`src/rtl/hazard_unit_mc.sv`:
```
// hazard_unit_mc
//   Hazard detection and operand forwarding for the 5-stage RISC-V pipeline.
//   Handles load-use stalls (multi-cycle), multi-cycle execute waits with a
//   timeout, branch flushes, and keeps a saturating count of stalled cycles.
//
// Ports
//   clk, rst                 pipeline clock, asynchronous active-low reset
//   RegWriteE/M/W            register write enables per stage
//   ResultSrcE               E-stage instruction is a load
//   PCSrcE                   branch/jump taken in E
//   McStartE, McDoneE        multi-cycle op in E / its result valid this cycle
//   UsesRS1D, UsesRS2D       D-stage instruction reads rs1 / rs2
//   RS1D..RDW                register addresses (REG_AW bits)
//   StallF/D/E               hold PC, IF/ID, ID/EX
//   FlushD/E/M               bubble IF/ID, ID/EX, EX/MEM
//   ForwardAE/BE             E operand select: 10=M, 01=W, 00=regfile
//   McErr                    sticky multi-cycle timeout flag
//   StallCount               saturating count of cycles with StallF=1
module hazard_unit_mc #(
  parameter int unsigned REG_AW            = 5,
  parameter int unsigned LOAD_STALL_CYCLES = 1,
  parameter int unsigned MC_TIMEOUT        = 64,
  parameter int unsigned PERF_W            = 16
) (
  input  logic              clk,
  input  logic              rst,
  input  logic              RegWriteE,
  input  logic              RegWriteM,
  input  logic              RegWriteW,
  input  logic              ResultSrcE,
  input  logic              PCSrcE,
  input  logic              McStartE,
  input  logic              McDoneE,
  input  logic              UsesRS1D,
  input  logic              UsesRS2D,
  input  logic [REG_AW-1:0] RS1D,
  input  logic [REG_AW-1:0] RS2D,
  input  logic [REG_AW-1:0] RS1E,
  input  logic [REG_AW-1:0] RS2E,
  input  logic [REG_AW-1:0] RDE,
  input  logic [REG_AW-1:0] RDM,
  input  logic [REG_AW-1:0] RDW,
  output logic              StallF,
  output logic              StallD,
  output logic              StallE,
  output logic              FlushD,
  output logic              FlushE,
  output logic              FlushM,
  output logic [1:0]        ForwardAE,
  output logic [1:0]        ForwardBE,
  output logic              McErr,
  output logic [PERF_W-1:0] StallCount
);

  // Wide enough for both LOAD_STALL_CYCLES (<=15) and MC_TIMEOUT (<=1023).
  localparam int unsigned CW = 10;

  typedef enum logic [1:0] {
    RUN,
    LD_STALL,
    MC_WAIT
  } state_t;

  state_t            state, stateNext;
  logic [CW-1:0]     cnt, cntNext;
  logic              mcErrQ, mcErrNext;
  logic [PERF_W-1:0] stallCnt;

  logic              ldHaz;
  logic              sF, sD, sE, fD, fE, fM;
  logic [1:0]        fwdA, fwdB;

  // Forwarding: M stage has priority over W; x0 is never forwarded.
  always_comb begin
    fwdA = 2'b00;
    if (RegWriteM && (RDM != '0) && (RDM == RS1E))      fwdA = 2'b10;
    else if (RegWriteW && (RDW != '0) && (RDW == RS1E)) fwdA = 2'b01;

    fwdB = 2'b00;
    if (RegWriteM && (RDM != '0) && (RDM == RS2E))      fwdB = 2'b10;
    else if (RegWriteW && (RDW != '0) && (RDW == RS2E)) fwdB = 2'b01;
  end

  // Operand-use flags suppress stalls for instructions that ignore rs1/rs2.
  always_comb begin
    ldHaz = ResultSrcE && RegWriteE && (RDE != '0) &&
            ((UsesRS1D && (RS1D == RDE)) || (UsesRS2D && (RS2D == RDE)));
  end

  always_comb begin
    stateNext = state;
    cntNext   = cnt;
    mcErrNext = mcErrQ;
    sF = 1'b0; sD = 1'b0; sE = 1'b0;
    fD = 1'b0; fE = 1'b0; fM = 1'b0;

    unique case (state)
      RUN: begin
        if (PCSrcE) begin
          fD = 1'b1;
          fE = 1'b1;
        end else if (McStartE && !McDoneE) begin
          sF = 1'b1; sD = 1'b1; sE = 1'b1; fM = 1'b1;
          stateNext = MC_WAIT;
          cntNext   = CW'(1);
        end else if (McStartE) begin
          // Multi-cycle op finished in its first cycle: nothing to hold.
        end else if (ldHaz) begin
          sF = 1'b1; sD = 1'b1; fE = 1'b1;
          // The first bubble is inserted here; the remainder come from LD_STALL.
          if (LOAD_STALL_CYCLES > 1) begin
            stateNext = LD_STALL;
            cntNext   = CW'(LOAD_STALL_CYCLES - 1);
          end
        end
      end

      LD_STALL: begin
        sF = 1'b1; sD = 1'b1; fE = 1'b1;
        if (cnt <= CW'(1)) stateNext = RUN;
        else               cntNext   = cnt - 1'b1;
      end

      MC_WAIT: begin
        if (McDoneE) begin
          stateNext = RUN;
        end else if (cnt >= CW'(MC_TIMEOUT)) begin
          stateNext = RUN;
          mcErrNext = 1'b1;
        end else begin
          sF = 1'b1; sD = 1'b1; sE = 1'b1; fM = 1'b1;
          cntNext = cnt + 1'b1;
        end
      end

      default: stateNext = RUN;
    endcase
  end

  always_ff @(posedge clk or negedge rst) begin
    if (!rst) begin
      state    <= RUN;
      cnt      <= '0;
      mcErrQ   <= 1'b0;
      stallCnt <= '0;
    end else begin
      state  <= stateNext;
      cnt    <= cntNext;
      mcErrQ <= mcErrNext;
      if (sF && (stallCnt != '1)) stallCnt <= stallCnt + 1'b1;
    end
  end

  // Every output, combinational ones included, is held at 0 while in reset.
  always_comb begin
    StallF     = rst & sF;
    StallD     = rst & sD;
    StallE     = rst & sE;
    FlushD     = rst & fD;
    FlushE     = rst & fE;
    FlushM     = rst & fM;
    ForwardAE  = rst ? fwdA : 2'b00;
    ForwardBE  = rst ? fwdB : 2'b00;
    McErr      = rst & mcErrQ;
    StallCount = rst ? stallCnt : '0;
  end

endmodule

```
`config.mk`:
```
export PLATFORM = asap7
export DESIGN_NAME = hazard_unit_mc
export DESIGN_NICKNAME = d
export VERILOG_FILES = /design/src/rtl/hazard_unit_mc.sv
export SDC_FILE = /design/constraint.sdc
export NUM_CORES = 1
export LEC_CHECK = 0
export ABC_AREA = 1
export ABC_CLOCK_PERIOD_IN_PS = 910
export BUFFER_PORTS_ARGS = -buffer_cell BUFx2_ASAP7_75t_R
export CAP_MARGIN = 20
export CORE_MARGIN = 1
export CORE_UTILIZATION = 55
export CORNER = WC
export DETAILED_ROUTE_END_ITERATION = 16
export PLACE_DENSITY = 0.83
export SLEW_MARGIN = 30
export SYNTH_ARGS = -nofsm -noshare
export SYNTH_HDL_FRONTEND = slang
export SYNTH_SLANG_ARGS = --single-unit
```
`constraint.sdc`:
```
# times in ps, capacitances in fF
create_clock -name clk -period 910 [get_ports clk]
set_input_delay 91 -clock clk [delete_from_list [all_inputs] [get_ports clk]]
set_output_delay 91 -clock clk [all_outputs]
set_load 2 [all_outputs]
```
==> flow_results.org, run 1 <==
** Finish
- Layout overhead on the synthesized area :: 20.9%
- Fillers :: 336
- Final net count :: 421
- Most used cells in the layout excluding fill and tap cells :: 79 x BUFx2_ASAP7_75t_R, 45 x INVx1_ASAP7_75t_R, 44 x NOR2x1_ASAP7_75t_R
- Sequential Area :: 10.6 µm²
- Footprint of the multi-input gates :: 21.7 µm²
- Leading cell type in the layout, fill and taps excluded :: BUFx2_ASAP7_75t_R
- Share of layout cells above drive strength 1 :: 36.2%
- Number of antenna repair diodes :: 0

** Placement
- The HPWL after detailed placement is 506 µm.
- The congestion estimate from routability-driven global placement came to 0.546.
- Port buffer count :: 72
- OpenSTA, run right after detailed placement, puts the worst setup slack at 357 ps.

** Global route
- Largest net degree at the start of global routing :: 25
- The first global-routing pass estimated 1.03 mm of wire.
- Summed over all layers, the global routing overflow is 0.
- Vias in the first global route :: 2502
- Global routing used 7.61% of the available tracks across all layers.

** Synthesis
- Per-instance average area after synthesis :: 0.129 µm²
- Biggest area contributors in the synthesized netlist :: DFFASRHQNx1_ASAP7_75t_R 30%, XOR2x2_ASAP7_75t_R 13%, OAI21x1_ASAP7_75t_R 12%
- Sequential-to-total area share from yosys stat :: 29.7%
- After synthesis, the netlist uses 32 different library cells.
- Warnings from Yosys :: 1
- In the synthesized netlist, the number of instances is 276.
- After synthesis the netlist holds a flip-flop and latch count of 28.
- The share of synthesized area in the top cell type comes to 29.7%.
- Most area-hungry cell type in the Yosys netlist :: DFFASRHQNx1_ASAP7_75t_R
- Total standard cell area after synthesis :: 35.7 µm²

** Pwr
- Worst-case vdd ir drop :: 0.000716 V
- Leak pwr :: 0.460 µW
- In this run the power density over the cells is 1840 mW/mm².

** Timing
- Between clock sinks in the finished design, the worst skew comes to 9.27 ps.
- Shortest clock period the worst path allows after layout :: 639 ps
- RSZ-0062 raised after global routing :: false
- The worst path uses 70.2% of the clock period.
- Number of hold-slack violations in the final timing report :: 0
- At the pin with the least slew margin, the transition time is 171 ps.
- Measured against its own limit, the worst slew margin works out to 46.5%.
- Max Fclk :: 1570 MHz
- The max-slew violation count came to 0.
- Setup total negative slack on the finished layout was measured at 0 ps.
- Post-route setup slack :: 271 ps
- Setup violations remaining at the end of the flow were counted as 0.

** Critical path
- STA puts the critical path data arrival time at 548 ps.
- Delay-heaviest family, CP :: flip-flops
- Crit Path Class :: reg -> out
- The signal on the critical path passes through AND4x1 > AO21x1 > AOI21x1 > BUFx2 > NOR2x1 > BUFx2.
- Endpoint type of the worst setup path :: output pin
- In this run the worst path has a maximum fanout of 16.
- In this design, the stage delay of the slowest critical-path cell is 135 ps.
- Kind of start point of the critical path :: register
- By instance count, the cell type seen most on the critical path is BUFx2_ASAP7_75t_R.
- Slowest cell on the critical path :: DFFASRHQNx1_ASAP7_75t_R
- Combined buffer and inverter count along the critical path :: 2
- Data required time of the critical path :: 819 ps

** Clock network
- The clock passes through at most 2 buffers.
- After clock tree synthesis, the clock-pin slew on the worst setup and hold paths is 68 ps.
- Gates resized during post-CTS repair numbered 0.
- Number of H-tree levels :: 1
- Buffers added to address setup during post-CTS repair amount to 0.
- Clock insertion delay at the later pin of the skew report :: 77 ps
- In this run, CTS created clock tree buffers numbering 3.
- Clock root buffer :: BUFx2_ASAP7_75t_R
- CTS sink cnt :: 28
- Clock tree from TritonCTS :: done

** Floorplan
- Once the floorplan was initialized, standard cells occupied 57.1% of the core.
- Height of the die :: 10.1 µm
- Full die area :: 101 µm²
- The core region is 62.6 µm².
- Std-Cell Rows :: 29
- IO Pins :: 73
- From left edge to right edge, the die measures 10.1 µm.

** Min path
- Worst min-delay path category :: in -> async

** Detailed routing
- Number of nets still failing antenna checks after routing :: 0
- Dividing the detail-routed via count by the number of cells gives 5.75.
- Dividing the detail-routed wire length by the instance count gives 1.40 µm.
- Vias after detailed routing :: 2479
- After the first detailed-routing iteration, the DRC count stood at 54.
- First-pass DRT Iterations :: 3
- DRC violations left :: 0
- Overall routed net length :: 603 µm

** Flow run
- The tool flagged a number of max-cap violations equal to 0.

** Run status
- Run status :: completed
worst paths after layout:
| kind | start | end | slack, ps | cells past startpoint |
|---|---|---|---|---|
| max | state[1] | StallF | 271 | 6 |
| min | rst | mcErrQ | 21 | 2 |
| max reg2reg | state[1] | stallCnt[11] | 389 | 6 |
| min reg2reg | mcErrQ | mcErrQ | 84 | 1 |
| max in group asynchronous | rst | stallCnt[0] | 752 | 3 |
| min in group clk | McDoneE | mcErrQ | 39 | 3 |
per-stage QoR:
stage | std cells | area [µm²] | util [%] | hold WS (ps) | total power, µW
final | 431 | 43.2 | 69.0 | 21.2 | 79.4
after CTS | 431 | 43.2 | 69.0 | 19.7 | 79.9
after detailed placement | 427 | 42.9 | 68.6 | 86.5 | 69.3
after floorplan | 303 | 36.9 | - | 62.8 | 61.2
after global routing | 431 | 43.2 | 69.0 | 16.9 | 82.4
after global placement | 427 | 42.9 | 68.6 | 84.6 | 68.8
power by group:
part | switching (µW) | internal (µW) | leakage [µW]
combinational | 18.6 | 17.9 | 0.402
clock | 8.19 | 2.69 | 0.00283
sequential | 5.84 | 25.7 | 0.0557
worst register-to-register path: cells and delay by family (launching register included):
kind / cells / stage delay (ps)
AND/OR/NAND/NOR: 2 / 132
AO/OA/AOI/OAI: 3 / 160
buffers and inverters: 1 / 73
flip-flops: 1 / 130
logic make-up (layout without fill, tap and decap cells):
group | count (synthesis) | in the layout | synth area share (%)
and+or+nand+nor | 98 | 98 | 27.2
DFF | 28 | 28 | 29.7
AOI/OAI and AO/OA | 57 | 57 | 18.0
buffers and inverters | 57 | 127 | 9.31
other | 1 | 28 | 0.122
xor gates and xnor gates | 35 | 35 | 15.7
area by class of cell:
cell class	instances	share of cell area [%]
Tie cell	28	2.83
Sequential cell	28	24.6
Timing Repair Buffer	76	12.8
Clock buffer	3	0.506
Inverter	48	5.03
Multi-Input combinational cell	190	50.3
Tap cell	58	3.91
synthesized netlist by cell type, drive strengths merged:
| cell type | count |
|---|---|
| BUF | 9 |
| OA211 | 1 |
| DFFASRHQN | 28 |
| OAI22 | 1 |
| AO21 | 7 |
| NOR3 | 6 |
| AOI21 | 7 |
| OR5 | 1 |
| AND4 | 2 |
| NAND2 | 18 |
| AND5 | 1 |
| TIEHI | 1 |
| AND2 | 5 |
| NAND3 | 1 |
| OR3 | 8 |
| OR4 | 3 |
| OAI21 | 37 |
| INV | 48 |
| AND3 | 7 |
| OA21 | 4 |
| XNOR2 | 7 |
| XOR2 | 28 |
| NOR2 | 46 |
routing by layer:
layer,up-vias,track usage (%),wire length [µm]
M6,0,0,0
M5,0,1.94,26
M3,129,16.1,298
M2,1282,15.4,213
M4,36,3.49,64
M7,-,0,0
M1,1032,-,-
registers in the layout (all words and copies together), names as in the netlist:
register,flops
mcErrQ,1
stallCnt,16
cnt,10
state,1
timing repair:
item                                    CTS  global route
endpoints found under the hold margin     7             0
hold buffers                              1             0
endpoints found under the setup margin    0             0
Power figures use the tool's default switching activity.
==> run 2: changes to the inputs <==
- ABC_CLOCK_PERIOD_IN_PS: 910 -> 510
- CORE_UTILIZATION: 55 -> 49
- PLACE_DENSITY: 0.83 -> 0.78
- clock period: 910 -> 510 ps (I/O delays scaled with it)
==> run 2 against run 1 <==
Net effect: routed wire length grew 8.3%; clock power grew 96%; sequential cell count is the same; global-route usage shrank 0.26 points; critical path depth grew 3; register-to-register slack lost 360 ps; via count grew 3.4%; die area grew 9.8%; setup slack lost 240 ps; total power grew 84%; sequential power grew 72%; critical endpoint is now stallCnt[5].
==> flow_results.org, run 2 (synthesis results as in run 1) <==
** Run status
- The run finished with clean final reports.

** Critical path
- Startpoint of the worst-slack reg-to-reg timing path :: stallCnt[10]
- STA puts the critical path data arrival time at 532 ps.
- Depth of the worst register-to-register path :: 9
- Kind of start point of the critical path :: register
- Worst R2R Setup Slack :: 28 ps
- In this run the worst path has a maximum fanout of 9.
- For the worst setup path, the data required time is 559 ps.
- Crit Path Class :: reg -> reg
- In this run the worst setup path begins at stallCnt[10].
- The most critical setup path has its endpoint at stallCnt[5].
- Crit Reg-Reg Endpoint :: stallCnt[5]
- Endpoint type of the worst setup path :: register

** Floorplan
- Full die area :: 111 µm²
- Initial core utilization :: 50.3%
- Height of the die :: 10.5 µm
- The initialized floorplan defines 31 standard-cell rows.
- IO Pins :: 73
- Placeable core region :: 71.0 µm²
- The floorplan step set the die width to 10.5 µm.

** Clock network
- The later pin in the worst-skew pair is clocked with a latency of 80 ps.
- Resized Gates After CTS :: 0
- Clock-pin slew of the registers on the worst-case setup and hold paths :: 79 ps
- In this run the number of H-tree levels came out at 1.
- In this run the post-CTS setup repair buffer count came out at 0.
- Number of buffers inserted during clock tree synthesis :: 3
- CTS sink cnt :: 28
- The cell sitting at the root of the clock tree is a BUFx2_ASAP7_75t_R.
- TritonCTS built the clock tree.
- The clock passes through at most 2 buffers.

** Global route
- The first global-routing pass estimated 1.09 mm of wire.
- Vias in the first global route :: 2533
- Aggregate global-route resource usage :: 7.35%
- M2 track utilization from global routing :: 15.2%
- Global routing used 3.07% of the available M4 tracks.
- After global routing the overflow that remains totals 0.
- GRT Max-Usage Layer :: M3
- Entering global routing, the biggest net connects 25 pins.
- For this run, global-route usage on M3 was measured as 15.4%.

** Finish
- From synthesis to final layout, the design area changed by 23.6%.
- Number of antenna repair diodes :: 0
- The library cells used most frequently in the layout, excluding fill and tap cells, are 85 x BUFx2_ASAP7_75t_R, 44 x NOR2x1_ASAP7_75t_R, 44 x INVx1_ASAP7_75t_R.
- Fillers :: 385
- Counting flops per register, the top entry is stallCnt.
- The register with the most flip-flops in the layout has 16 of them.
- Largest registers in the final layout :: stallCnt: 16 flops, cnt: 10 flops
- Leading cell type in the layout, fill and taps excluded :: BUFx2_ASAP7_75t_R
- Share of layout cells above drive strength 1 :: 38.0%
- After the last flow step, the layout net total stands at 429.

** Pwr
- Power per unit of standard cell area :: 3320 mW/mm²
- Worst-case vdd ir drop :: 0.00115 V
- For this design the static power due to leakage is 0.478 µW.

** Timing
- In this run the tightest slew margin relative to its limit is 47.7%.
- Number of failing setup endpoints in the final timing report :: 0
- Clock tree skew after final layout :: 10.8 ps
- After routing, the total negative slack on setup checks comes to 0 ps.
- Max Fclk :: 2070 MHz
- RSZ-0062 raised after global routing :: false
- For the pin with the worst max-slew slack, the measured transition is 167 ps.
- The max-slew violation count is 0.
- The tightest hold path in the finished design has a slack of 10.2 ps.
- The final hold violation count came to 0.
- The final critical path takes up 94.6% of the cycle.
- For the finished layout, the period the worst path requires is 482 ps.

** Detailed routing
- Number of violations reported at the end of detailed-routing iteration 0 :: 32
- Vias after detailed routing :: 2564
- Summed over all layers, the routed wires come to 653 µm.
- Dividing the detail-routed via count by the number of cells gives 5.77.
- Number of nets still failing antenna checks after routing :: 0
- Dividing the detail-routed wire length by the instance count gives 1.47 µm.
- The first detailed-routing pass took 3 iterations.
- DRC violations left :: 0

** Placement
- Port buffer count :: 72
- The congestion estimate from routability-driven global placement came to 0.569.
- After legalization and detailed placement, the total HPWL measured 566 µm.

** Flow run
- Max-cap viol count :: 0

** Min path
- Worst min-delay path category :: in -> async
run 2: how the worst min path moves through the flow:
stage               startpoint            to  slack [ps]
finish                     rst  stallCnt[12]          10
global route               rst  stallCnt[11]          12
CTS                        rst  stallCnt[12]          12
detailed placement         rst  stallCnt[12]          58
global placement           rst  stallCnt[12]          59
floorplan                  rst        cnt[0]          23
run 2: layout make-up:
| type | count | area [µm²] | share of cell area (%) |
|---|---|---|---|
| clock buffers | 3 | 0.219 | 0.496 |
| clock inverters | 1 | 0.0729 | 0.165 |
| inverters | 48 | 2.19 | 4.96 |
| multi-input cells | 190 | 21.7 | 49.3 |
| flip-flops and latches | 28 | 10.6 | 24.1 |
| well taps | 62 | 1.81 | 4.10 |
| tie cells | 28 | 1.22 | 2.78 |
| repair buffers | 84 | 6.27 | 14.2 |
run 2: per-layer routing:
layer	wire, µm	part of all wire [%]
M2	239	37
M3	323	49
M4	61	9.3
M5	28	4.3
M6	0	0
M7	0	0
run 2: critical path, stage by stage (launching register included):
cell	delay, ps
DFFASRHQNx1_ASAP7_75t_R	130
INVx2_ASAP7_75t_R	34
NAND2x1_ASAP7_75t_R	29
OR3x1_ASAP7_75t_R	59
NOR3x2_ASAP7_75t_R	35
NAND2x2_ASAP7_75t_R	28
NOR2x2_ASAP7_75t_R	49
BUFx6f_ASAP7_75t_R	50
OAI21x1_ASAP7_75t_R	19
OAI21x1_ASAP7_75t_R	15
run 2: per-stage QoR:
stage / utilization, % / power (µW) / std cells / worst slack [ps] / area (µm²)
after CTS: 62.2 / 147 / 444 / 25.8 / 44.1
after global placement: 61.5 / 125 / 437 / 49.7 / 43.6
after detailed placement: 61.5 / 126 / 437 / 40.8 / 43.6
after floorplan: - / 109 / 303 / 30.6 / 36.9
after global routing: 62.2 / 152 / 444 / 14.2 / 44.1
final: 62.2 / 146 / 444 / 27.5 / 44.1
run 2: power by group:
part	leakage, µW	switching, µW	internal [µW]	total [µW]
clock network	0.00389	15.8	5.54	21.4
logic	0.419	36.5	33.9	70.8
registers	0.0557	8.29	45.9	54.2
run 2: repair_timing:
| item | CTS | global route |
|---|---|---|
| endpoints found under the setup margin | 0 | 0 |
| endpoints found under the hold margin | 7 | 0 |
| hold buffers | 3 | 0 |
==> run 3: changes to the inputs <==
- BUFFER_PORTS_ARGS: -buffer_cell BUFx2_ASAP7_75t_R -> default
- CORE_UTILIZATION: 49 -> 55
- DONT_BUFFER_PORTS: default -> 1
- PLACE_DENSITY: 0.78 -> 0.76
==> run 3 against run 2 <==
Net effect: die area fell by 8.9%; non-clock buffer count down 68; final cell count down 16%; sequential power is essentially flat; cell area decreased by 12%; clock skew fell by 0.51 ps; setup slack lost 0.47 ps; utilization is 0.11 points higher; maximum frequency is essentially flat; first-iteration DRC count fell by 78%; highest routed layer unchanged.
==> flow_results.org, run 3 (synthesis results as in run 1) <==
** Finish
- Number of flip-flops under the largest register name :: 16
- After routing the design area is 39.0 µm².
- At the end of the flow, the number of nets in the layout was 361.
- Share of layout cells above drive strength 1 :: 24.2%
- From synthesis to final layout, the design area changed by 9.14%.
- The library cell used most frequently in the layout, excluding fill and tap cells, is INVx1_ASAP7_75t_R.
- Largest registers in the final layout :: stallCnt: 16 flops, cnt: 10 flops
- Number of antenna repair diodes :: 0
- The top cell types in the final layout, fill and taps aside, are 45 x INVx1_ASAP7_75t_R, 44 x NOR2x1_ASAP7_75t_R, 37 x OAI21x1_ASAP7_75t_R.
- Non-filler instance count after layout :: 372
- More flip-flops sit in one register than any other, and that register is stallCnt.

** Detailed routing
- Wire length on M4 :: 64 µm
- M3 wire length :: 309 µm
- For this block, the initial DRC count from the detailed router was 7.
- Number of nets still failing antenna checks after routing :: 0
- First-pass DRT Iterations :: 2
- Summed over all layers, the routed wires come to 621 µm.
- Average wire per cell in the routed design :: 1.67 µm
- The final route contains 2288 vias.
- DRC violations left :: 0
- Routed via count divided by cell count :: 6.15
- Length of routed wiring on M2 :: 205 µm

** Pwr
- IR analysis of the VDD net gives a maximum drop of 0.00119 V.
- Power spread over the standard cell area amounts to 3490 mW/mm².
- Leak pwr :: 0.388 µW

** Timing
- The final hold violation count was 0.
- In this run the tightest slew margin relative to its limit is 40.5%.
- Setup slack closes at 27.0 ps.
- Number of failing setup endpoints in the final timing report :: 0
- The max-slew violation count was 0.
- The clock arrives with 10.3 ps of skew.
- RSZ-0062 raised after global routing :: false
- Shortest clock period the worst path allows after layout :: 483 ps
- Post-route setup TNS :: 0 ps
- Max Fclk :: 2070 MHz
- Worst slack on hold paths :: 5.87 ps
- At the pin with the least slew margin, the transition time is 190 ps.
- Post-route clock period utilization :: 94.7%

** Critical path
- Together, buffers and inverters on the worst path number 2.
- Walking the worst path, the cells encountered are INVx2 > NAND2x1 > OR3x1 > NOR3x2 > NAND2x2 > NOR2x2 > BUFx6f > OAI21x1 > OAI21x1.
- Worst R2R Setup Slack :: 27 ps
- At the worst endpoint, the required time is 560 ps.
- Of all nets on the critical path, the largest fanout is 9.
- Delay-heaviest family, CP :: simple AND/OR/NAND/NOR gates
- STA classifies the critical path endpoint as a register.
- Slowest cell on the critical path :: DFFASRHQNx1_ASAP7_75t_R
- The worst setup path is launched from a register.
- Crit Path Class :: reg -> reg
- Cell with the most instances on the worst path :: OAI21x1_ASAP7_75t_R
- In this design, the stage delay of the slowest critical-path cell is 130 ps.
- Data arrives at the worst endpoint at 533 ps.

** Placement
- Buffers placed on the I/O ports in this run total 0.
- Placed insts :: 361
- Routability cong. :: 0.555
- HPWL after detailed placement :: 510 µm
- Once placement finished, the instance area stood at 38.2 µm².
- Post-placement setup slack :: 39.3 ps

** Global route
- After global routing the overflow that remains totals 0.
- Global routing used 7.72% of the available tracks across all layers.
- Wire length of the first global-routing pass :: 1.01 mm
- Entering global routing, the biggest net connects 29 pins.
- The via count of the first global-routing pass is 2299.

** Floorplan
- Height of the die :: 10.1 µm
- For this design the top-level I/O count stands at 73.
- Placeable core region :: 62.6 µm²
- The initial utilization of the core area, before any placement, comes to 57.1%.
- The die covers 101 µm².
- Std-Cell Rows :: 29
- Die Width :: 10.1 µm

** Clock network
- The clock reaches the later pin of the worst-skew pair after 81 ps.
- Clock-pin slew of the registers on the worst-case setup and hold paths :: 79 ps
- Clock tree synthesis inserted a total of 3 buffers.
- The clock net in this run drives a total of 28 sinks.
- Number of H-tree levels :: 1
- The clock passes through at most 2 buffers.
- CTS placed an instance of BUFx2_ASAP7_75t_R at the clock tree root.
- TritonCTS built the clock tree.

** Min path
- The tightest min-delay check is of the in -> reg type.

** Run status
- The run finished with clean final reports.

** Flow run
- Max-cap viol count :: 0
## run 3: cell types whose count changed in the layout (fill, tap and decap cells not counted), sizes merged
cell / previous run / this run
BUF: 87 / 19
## run 3: per-layer routing
layer	vias to the layer above	part of all wire, %	global-route usage, %
M1	913	-	-
M2	1211	33	14.8
M3	115	50	16.8
M4	49	10	3.24
M5	0	6.6	2.58
M6	0	0	0
M7	-	0	0
## run 3: through the flow
step | utilization, % | power, µW
after floorplan | - | 109
after global placement | 61.0 | 113
after detailed placement | 61.0 | 114
after CTS | 62.0 | 137
after global routing | 62.3 | 142
final | 62.3 | 136
## run 3: worst paths after layout
check                             start            to  cells after the start
max                        stallCnt[10]  stallCnt[12]                      9
min                             McDoneE        cnt[6]                      3
max reg2reg                stallCnt[10]  stallCnt[12]                      9
min reg2reg                      mcErrQ        mcErrQ                      1
max in group asynchronous           rst   stallCnt[4]                      2
min in group asynchronous           rst        cnt[8]                      2
## run 3: worst reg2reg max path, stage delays in order (launching register included)
cell                     delay, ps
DFFASRHQNx1_ASAP7_75t_R        130
INVx2_ASAP7_75t_R               33
NAND2x1_ASAP7_75t_R             30
OR3x1_ASAP7_75t_R               62
NOR3x2_ASAP7_75t_R              36
NAND2x2_ASAP7_75t_R             28
NOR2x2_ASAP7_75t_R              49
BUFx6f_ASAP7_75t_R              50
OAI21x1_ASAP7_75t_R             21
OAI21x1_ASAP7_75t_R             15
## run 3: report_power, final
part	internal, µW	total, µW	switching [µW]
logic	28.1	60.2	31.8
clock network	5.55	21.6	16.0
registers	45.9	54.5	8.50
## run 3: repair_timing
action | 4_1_cts | 5_1_grt
resized for setup | 0 | 0
setup buffers | 0 | 2
hold endpoints to repair | 29 | 1
hold buffers | 4 | 1
endpoints found under the setup margin | 0 | 2
## run 3: layout make-up
type	count	area (µm²)
clock buffers	3	0.219
fillers	382	23.6
flip-flops and latches	28	10.6
repair buffers	16	1.25
well taps	58	1.69
inverters	48	2.17
tie cells	28	1.22
clock inverters	1	0.0729
multi-input cells	190	21.7
